## src/rtl/gvt_collector_pkg.sv

```systemverilog
// Shared chronos types for virtual-time handling: VT layout, epoch tag,
// idle-tile sentinel and the GVT collector's round states.
package chronos;

  localparam int unsigned DEFAULT_N_TILES        = 14;
  localparam int unsigned DEFAULT_TS_WIDTH       = 32;
  localparam int unsigned DEFAULT_TB_WIDTH       = 32;
  localparam int unsigned DEFAULT_EPOCH_WIDTH    = 8;
  localparam int unsigned DEFAULT_LOG_GVT_PERIOD = 5;

  localparam int unsigned VT_WIDTH = DEFAULT_TS_WIDTH + DEFAULT_TB_WIDTH;

  typedef logic [DEFAULT_TS_WIDTH-1:0]    ts_t;
  typedef logic [DEFAULT_TB_WIDTH-1:0]    tb_t;
  typedef logic [DEFAULT_EPOCH_WIDTH-1:0] epoch_t;

  typedef struct packed {
    ts_t ts;
    tb_t tb;
  } vt_t;

  // An idle tile reports the largest representable VT.
  localparam vt_t VT_INFINITY = '1;

  typedef enum logic [2:0] {
    IDLE,
    REQ,
    COLLECT,
    REDUCE,
    PUBLISH
  } gvt_state_e;

endpackage

```

## src/rtl/gvt_collector_min_tree.sv

```systemverilog
// Pipelined N-input unsigned minimum: one register stage per tree level,
// unused leaves padded with the all-ones (infinity) VT.
module vt_min_tree #(
  parameter int unsigned N = 2,
  parameter int unsigned W = 64
) (
  input  logic           clk,
  input  logic           rstn,
  input  logic [N*W-1:0] in_vts,
  output logic [W-1:0]   min_vt
);

  localparam int unsigned L      = (N <= 1) ? 0 : $clog2(N);
  localparam int unsigned LEAVES = 1 << L;

  if (L == 0) begin : g_pass
    always_comb min_vt = in_vts[W-1:0];
  end else begin : g_tree
    logic [LEAVES*W-1:0] padded;
    logic [W-1:0]        node [1:LEAVES-1];
    logic [W-1:0]        heap [1:2*LEAVES-1];

    always_comb begin
      padded            = '1;
      padded[N*W-1:0]   = in_vts;
    end

    // Heap layout: index k has children 2k and 2k+1; leaves sit at LEAVES..2*LEAVES-1.
    always_comb begin
      for (int unsigned k = 1; k < LEAVES; k++)
        heap[k] = node[k];
      for (int unsigned k = LEAVES; k < 2*LEAVES; k++)
        heap[k] = padded[(k-LEAVES)*W +: W];
    end

    always_ff @(posedge clk or negedge rstn) begin
      if (!rstn) begin
        for (int unsigned k = 1; k < LEAVES; k++)
          node[k] <= '1;
      end else begin
        for (int unsigned k = 1; k < LEAVES; k++)
          node[k] <= (heap[2*k+1] < heap[2*k]) ? heap[2*k+1] : heap[2*k];
      end
    end

    always_comb min_vt = heap[1];
  end

endmodule

```

## src/rtl/gvt_collector.sv

```systemverilog
// Global-virtual-time collector: polls every tile for its local minimum VT
// once per period, reduces the tagged replies and publishes a monotonic GVT.
module gvt_collector
  import chronos::*;
#(
  parameter int unsigned N_TILES        = DEFAULT_N_TILES,
  parameter int unsigned TS_WIDTH       = DEFAULT_TS_WIDTH,
  parameter int unsigned TB_WIDTH       = DEFAULT_TB_WIDTH,
  parameter int unsigned EPOCH_WIDTH    = DEFAULT_EPOCH_WIDTH,
  parameter int unsigned LOG_GVT_PERIOD = DEFAULT_LOG_GVT_PERIOD
) (
  input  logic                                     clk,
  input  logic                                     rstn,
  input  logic                                     gvt_enable,
  output logic                                     lvt_req,
  output logic [EPOCH_WIDTH-1:0]                   lvt_req_epoch,
  input  logic [N_TILES-1:0]                       lvt_valid,
  input  logic [N_TILES*EPOCH_WIDTH-1:0]           lvt_epoch,
  input  logic [N_TILES*(TS_WIDTH+TB_WIDTH)-1:0]   lvt,
  output logic                                     gvt_valid,
  output logic [TS_WIDTH+TB_WIDTH-1:0]             gvt,
  output logic                                     gvt_regress
);

  localparam int unsigned VTW = TS_WIDTH + TB_WIDTH;
  localparam int unsigned L   = (N_TILES <= 1) ? 0 : $clog2(N_TILES);
  localparam int unsigned RCW = (L > 1) ? $clog2(L) : 1;

  gvt_state_e                  state;
  logic [LOG_GVT_PERIOD-1:0]   period_cnt;
  logic                        period_end;
  logic                        pending;
  logic [EPOCH_WIDTH-1:0]      epoch;
  logic [N_TILES-1:0]          received;
  logic [N_TILES-1:0]          accept;
  logic [N_TILES*VTW-1:0]      captured;
  logic [RCW-1:0]              red_cnt;
  logic [VTW-1:0]              min_vt;

  always_comb period_end    = (period_cnt == '1);
  always_comb lvt_req_epoch = epoch;

  always_comb begin
    accept = '0;
    for (int unsigned i = 0; i < N_TILES; i++)
      accept[i] = (state == COLLECT) && lvt_valid[i] && !received[i] &&
                  (lvt_epoch[i*EPOCH_WIDTH +: EPOCH_WIDTH] == epoch);
  end

  always_ff @(posedge clk or negedge rstn) begin
    if (!rstn) period_cnt <= '0;
    else       period_cnt <= period_cnt + 1'b1;
  end

  always_ff @(posedge clk or negedge rstn) begin
    if (!rstn) begin
      captured <= '0;
    end else begin
      for (int unsigned i = 0; i < N_TILES; i++)
        if (accept[i]) captured[i*VTW +: VTW] <= lvt[i*VTW +: VTW];
    end
  end

  vt_min_tree #(
    .N (N_TILES),
    .W (VTW)
  ) u_min_tree (
    .clk    (clk),
    .rstn   (rstn),
    .in_vts (captured),
    .min_vt (min_vt)
  );

  // gvt_valid/gvt are registered on the edge leaving PUBLISH, so the pulse
  // lands L+2 cycles after the last accepted reply for every tree depth.
  always_ff @(posedge clk or negedge rstn) begin
    if (!rstn) begin
      state       <= IDLE;
      pending     <= 1'b0;
      epoch       <= '0;
      received    <= '0;
      red_cnt     <= '0;
      lvt_req     <= 1'b0;
      gvt_valid   <= 1'b0;
      gvt         <= '0;
      gvt_regress <= 1'b0;
    end else begin
      lvt_req   <= 1'b0;
      gvt_valid <= 1'b0;
      if (state != IDLE && period_end && gvt_enable) pending <= 1'b1;

      case (state)
        IDLE: begin
          if (!gvt_enable) begin
            pending <= 1'b0;
          end else if (pending || period_end) begin
            state   <= REQ;
            lvt_req <= 1'b1;
            pending <= 1'b0;
          end
        end
        REQ: begin
          received <= '0;
          state    <= COLLECT;
        end
        COLLECT: begin
          received <= received | accept;
          if (&received) begin
            red_cnt <= '0;
            state   <= (L == 0) ? PUBLISH : REDUCE;
          end
        end
        REDUCE: begin
          if (red_cnt == RCW'(L - 1)) state <= PUBLISH;
          else                        red_cnt <= red_cnt + 1'b1;
        end
        PUBLISH: begin
          gvt_valid <= 1'b1;
          epoch     <= epoch + 1'b1;
          state     <= IDLE;
          if (min_vt >= gvt) gvt <= min_vt;
          else               gvt_regress <= 1'b1;
        end
        default: state <= IDLE;
      endcase
    end
  end

endmodule

```

## config.mk

```make
export PLATFORM = ihp-sg13g2
export DESIGN_NAME = gvt_collector
export DESIGN_NICKNAME = d
export VERILOG_FILES = /design/src/rtl/gvt_collector_pkg.sv /design/src/rtl/gvt_collector_min_tree.sv /design/src/rtl/gvt_collector.sv
export SDC_FILE = /design/constraint.sdc
export NUM_CORES = 2
export LEC_CHECK = 0
export ABC_AREA = 1
export BUFFER_PORTS_ARGS = -buffer_cell sg13g2_buf_2
export CAP_MARGIN = 20
export CORE_MARGIN = 20
export CORE_UTILIZATION = 39
export DETAILED_ROUTE_END_ITERATION = 16
export GPL_TIMING_DRIVEN = 0
export SLEW_MARGIN = 10
export SYNTH_ARGS = -nofsm -noshare
export SYNTH_HDL_FRONTEND = slang
export SYNTH_SLANG_ARGS = --single-unit
```

## constraint.sdc

```tcl
create_clock -name clk -period 1.6 [get_ports clk]
set_input_delay 0.08 -clock clk [delete_from_list [all_inputs] [get_ports clk]]
set_output_delay 0.08 -clock clk [all_outputs]
set_load 0.05 [all_outputs]
```

* After elaboration in Yosys (flattened, before gate mapping)
Index checks and enable logic that the tools add are counted.
Word-level totals: register bits after elaboration 1892, input bits 1025, output and inout bits 75, word-level logic and storage cells 182
Cells by class: $add $sub $neg 3, magnitude comparators 15, eq/ne operators 25, muxes and demuxes 31, bitwise gates (word level) 2, reduce and logical (&&, ||, !) cells 68
Operators by type and width (count):
- two-way mux 64 bit | 14
- less-than comparator 64 bit | 13
- == test 8 bit | 14
- >= comparator 64 bit | 1
- less-than comparator 64 bit, first input constant | 1
- logical AND 1 bit | 44
- one-hot mux 14 bit (2 select lines) | 1
- zero test 1 bit | 14
- OR 14 bit | 1
- AND reduction 14 bit | 1
- two-way mux 3 bit | 4
- one-hot mux 3 bit (4 select lines) | 1
- adder 8 x 1 -> 8 bit, second input constant | 1
- two-way mux 1 bit | 8
- != test 2 bit, second input constant | 4
- == test 3 x 2 -> 1 bit, second input constant | 2
- adder 5 x 1 -> 5 bit, second input constant | 1
- == test 5 bit, second input constant | 1
- two-way mux 2 bit | 2
- one-hot mux 2 bit (2 select lines) | 1
- AND reduction 2 bit | 2
- AND reduction 4 bit | 1
- nonzero test 2 bit | 2
- == test 3 x 1 -> 1 bit, second input constant | 1
- other kinds (9) | 9

* Longest topological paths before layout
depth after elaboration 7, depth in mapped cells 26, gate-level depth less buffers 24

* By module
A second synthesis with hierarchy kept.
Unflattened totals: cells, all modules 10608, area, all modules 176875.3 µm²
By module, submodules not included:
- vt_min_tree | instances 1, cells each 7711, area each 102076.6 µm², seq. area each 43894.0 µm²
- gvt_collector | instances 1, cells each 2897, area each 74798.8 µm², seq. area each 48792.8 µm²

* Least setup slack after synthesis
OpenSTA, ideal clock, no wires.
path kind register to register, from register gvt[54], to register gvt[24], library setup time 119 ps, arrival 1654 ps, required time 1481 ps, path slack -174 ps, cell stages (with the launch flop) 16, buffers on the path 3, clock period less this slack 1774 ps, cell sequence dfrbpq_1 > inv_1 > a22oi_1 > nand4_1 > nor3_2 > nand4_1 > nor3_2 > and4_1 > nand2_2 > nand2_2 > buf_8 > nand2_2 > buf_16 > buf_16 > nand2_2 > nand2_2
On the way: word-level cells in the longest chain between the ends 2
Ends and longest elaborated chain:
- start: declaration | line gvt_collector.sv:21 | output logic [TS_WIDTH+TB_WIDTH-1:0] gvt,
- start signal: assignment | line gvt_collector.sv:121 | if (min_vt >= gvt) gvt <= min_vt;
- >= comparator 64 bit | line gvt_collector.sv:121
- AND reduction 2 bit (no source line)
Every way passes these cells. A chain may end at the register's enable or synchronous reset.

* Worst setup path in the final report
from register epoch[5] (netlist: lvt_req_epoch[5]), to register captured[850]
On the way: word-level cells in the longest chain between the ends 2
Ends and longest elaborated chain:
- start: declaration | line gvt_collector.sv:33 | logic [EPOCH_WIDTH-1:0] epoch;
- start signal: assignment | line gvt_collector.sv:119 | epoch <= epoch + 1'b1;
- == test 8 bit | line gvt_collector.sv:47 | (lvt_epoch[i*EPOCH_WIDTH +: EPOCH_WIDTH] == epoch);
- logical AND 1 bit | line gvt_collector.sv:46 | accept[i] = (state == COLLECT) && lvt_valid[i] && !received[i] &&
- end signal: indexed assignment | line gvt_collector.sv:60 | if (accept[i]) captured[i*VTW +: VTW] <= lvt[i*VTW +: VTW];
- end: declaration | line gvt_collector.sv:36 | logic [N_TILES*VTW-1:0] captured;
Every way passes these cells.

==> run metrics <==
violated checks fanout limit, setup timing; status finished, violations left; Yosys Warn Count 1; Rows 176; max-fanout violation count 1; post-route setup slack -0.8867 ns; worst path required time about 1.9 ns; clock latency at the later pin of the worst-skew pair roughly 0.47 ns; initial antenna violation count between 60 and 70; synthesized net count approximately 12000; Final Util ~53%; post-synth top area share 53.00%; via count between 90000 and 100k; mapped cell area approximately 170000 µm²; Mapped Cells about 11000; flops & latches, synth 1892; WHS Path Cells 7; first drt pass iteration count 7; Critical Path AT ~2.8 ns; delay-heaviest family, CP simple AND/OR/NAND/NOR gates; final setup violation count between 2000 and 2500; HPWL Detailed 411200 µm; layout cell share with drive strength beyond 1 18.36%; H-tree levels 6; DRT iter0 DRCs between 7000 and 8000; HP Class input pin to flop; ys flop type dfrbpq_1; CP Buf/Inv Count 7; Final Cell Area 236500 µm²; sequential share of the synthesized area 53.00%; Hold Fails Final Rpt 0; GR Util All Layers 13.04%; Num CTS Buffers between 300 and 400; sequence of cells on the critical path inv_4 > buf_16 > buf_16 > nand2_2 > nand4_1 > nor4_2 > nand4_1 > buf_2 > buf_1 > buf_2 > buf_8 > mux2_1; Final #Nets ~15000; total of max-cap violations 0; synth top area cells dfrbpq_1 53%, nand2_1 9.5%, mux2_1 8.0%; drt drc 0; P_leak around 15000 nW; overall power ~190 mW; Avg WL per Cell a little under 40 µm; total grt overflow 0; Port Buf Inserts approximately 1100; reg2reg path depth 12; final worst-path cycle share 155.4%; Period minus WS final ~2.5 ns; pin count of the biggest net entering global routing 17; Least-Margin Pin Slew between 0.9 and 1 ns; Die Wd approximately 710 µm; Max FO, Critical Path 8; largest area contributor in the netlist dfrbpq_1; vias in the first global route 86510; Non-Filler Instances ~15000; Clock Sink Count ~1900; Relative slew margins between 60 and 70%; Max rail drop VDD around 37000 µV; io pins 1100; Starting Density 39.29%; drt total wl 563900 µm; commonest non-fill, non-tap cell in the layout nand2_1; WP depth 12; syn_area_per_cell roughly 16 µm²; Tap Count 0; DR vias/cell between 6 and 7; commonest non-fill, non-tap cells in the layout 2059 x nand2_1, 1861 x dfrbpq_1, 1536 x inv_1, 1329 x dlygate4sd3_1, 1277 x buf_2; Routed Antenna Nets 0; slowest stage delay, CP ~0.79 ns; floorplan core area roughly 450000 µm²; Cell Pwr Density 795.1 nW/µm²; Reg clk slew, reported paths ~0.030 ns; crit path launch type flop; Worst path slowest cell nand4_1; DP Worst Slack -2.332 ns; RePlAce Congestion approximately 0.60; CTS max path bufs 4; Fmax 402.1 MHz; library cells used by synthesis 36; Root Driver buf_16; Die Y approximately 710 µm; Setup crit end kind flop; max-slew violations 0; area growth from synthesis to layout 35.21%; CTS tree done; Clock Skew 0.03125 ns; Fill cells 23010; first-pass GRT wire length 733800 µm; die area between 500000 and 600000 µm²; CP Class flop to flop; RSZ-0062 raised after global routing yes; placed cells 12690; dpl cell area 190400 µm²
==> cells in the mapped netlist, types with 52 or more instances <==
cell type / instances
nor4_1: 117
a21oi_1: 326
dfrbpq_1: 1892
a221oi_1: 52
mux2_1: 770
nand2b_1: 207
nor2_1: 682
buf_2: 149
nand3b_1: 112
buf_1: 256
nand2_2: 118
buf_8: 120
nand4_1: 82
inv_1: 1555
a22oi_1: 373
nand3_1: 932
o21ai_1: 285
nor2b_1: 104
buf_4: 136
nor3_1: 91
nand2_1: 2280
==> what timing repair did <==
action                                 4_1_cts  5_1_grt
hold buffers                              1022      307
setup buffers                               81       66
endpoints found under the hold margin      901      305
gates resized for setup                    626      524
setup endpoints to repair                 2362     2440
pin swaps                                   55       90
==> metrics by stage <==
stage	hold slack [ns]	setup TNS [ns]
after global routing	-0.01952	-1209.53
final	0.1367	-902.55
after global placement	0.1841	-
after detailed placement	0.1842	-2929.99
after floorplan	0.1770	-3.693
after CTS	0.00004252	-1080.51
==> registers in the layout, summed over array words and instances (netlist names), 2 cells and up <==
| register | count |
|---|---|
| captured | 896 |
| gvt | 64 |
| lvt_req_epoch | 8 |
| period_cnt | 5 |
| received | 14 |
| red_cnt | 2 |
| state | 3 |
| u_min_tree.g_tree.heap | 832 |
| u_min_tree.min_vt | 64 |
==> kinds of logic (layout without fill, tap and decap cells) <==
group / count (synthesis) / in the layout / synth area share, %
xor+xnor: 73 / 73 / 0.6059
mux: 770 / 770 / 7.989
other cells: 0 / 26 / 0
flops: 1892 / 1892 / 53.00
simple gates: 4817 / 4817 / 22.66
buf+inv: 2235 / 5890 / 9.763
compound gates: 1045 / 1045 / 5.983
==> layout make-up <==
type	count	area [µm²]	share of cell area, %
multi-input combinational	6705	66520	28.13
buffer	658	10090	4.267
clock inverter	1	5.443	0.002302
timing repair buffer	3331	43100	18.22
inverter	1562	8577	3.627
sequential	1892	92740	39.22
clock buffer	338	15310	6.474
antenna	26	141.5	0.05984
==> final timing paths <==
kind	start	to	slack (ns)
setup / recovery	lvt_req_epoch[5]	captured[850]	-0.89
hold / removal	lvt_valid[3]	captured[192]	0.14
setup reg to reg	lvt_req_epoch[5]	captured[850]	-0.89
hold reg to reg	u_min_tree.g_tree.heap[1141]	u_min_tree.g_tree.heap[1589]	0.19
max in group asynchronous	rstn	u_min_tree.g_tree.heap[1891]	-0.49
min in group asynchronous	rstn	gvt[11]	0.51
==> where the power goes <==
part,internal [mW],switching (mW)
Sequential,73.7,4.22
Combinational,27.9,35.7
Clock,30.7,15.7
==> worst min-delay path, stage by stage <==
cell,delay [ns]
buf_2,0.06
nand3_1,0.04
nor3_1,0.05
nand2_2,0.04
buf_8,0.08
buf_16,0.07
mux2_1,0.09
==> metal layers <==
| layer | wire [µm] | track usage (%) | vias up | part of all wire, % |
|---|---|---|---|---|
| Metal5 | 2028 | 0.03257 | - | 0.36 |
| Metal4 | 52060 | 1.397 | 263 | 9.2 |
| Metal3 | 252600 | 22.22 | 5037 | 45 |
| Metal2 | 257200 | 29.20 | 42960 | 46 |
| Metal1 | - | - | 43790 | - |
No activity file was read; power rests on OpenSTA's default activity.
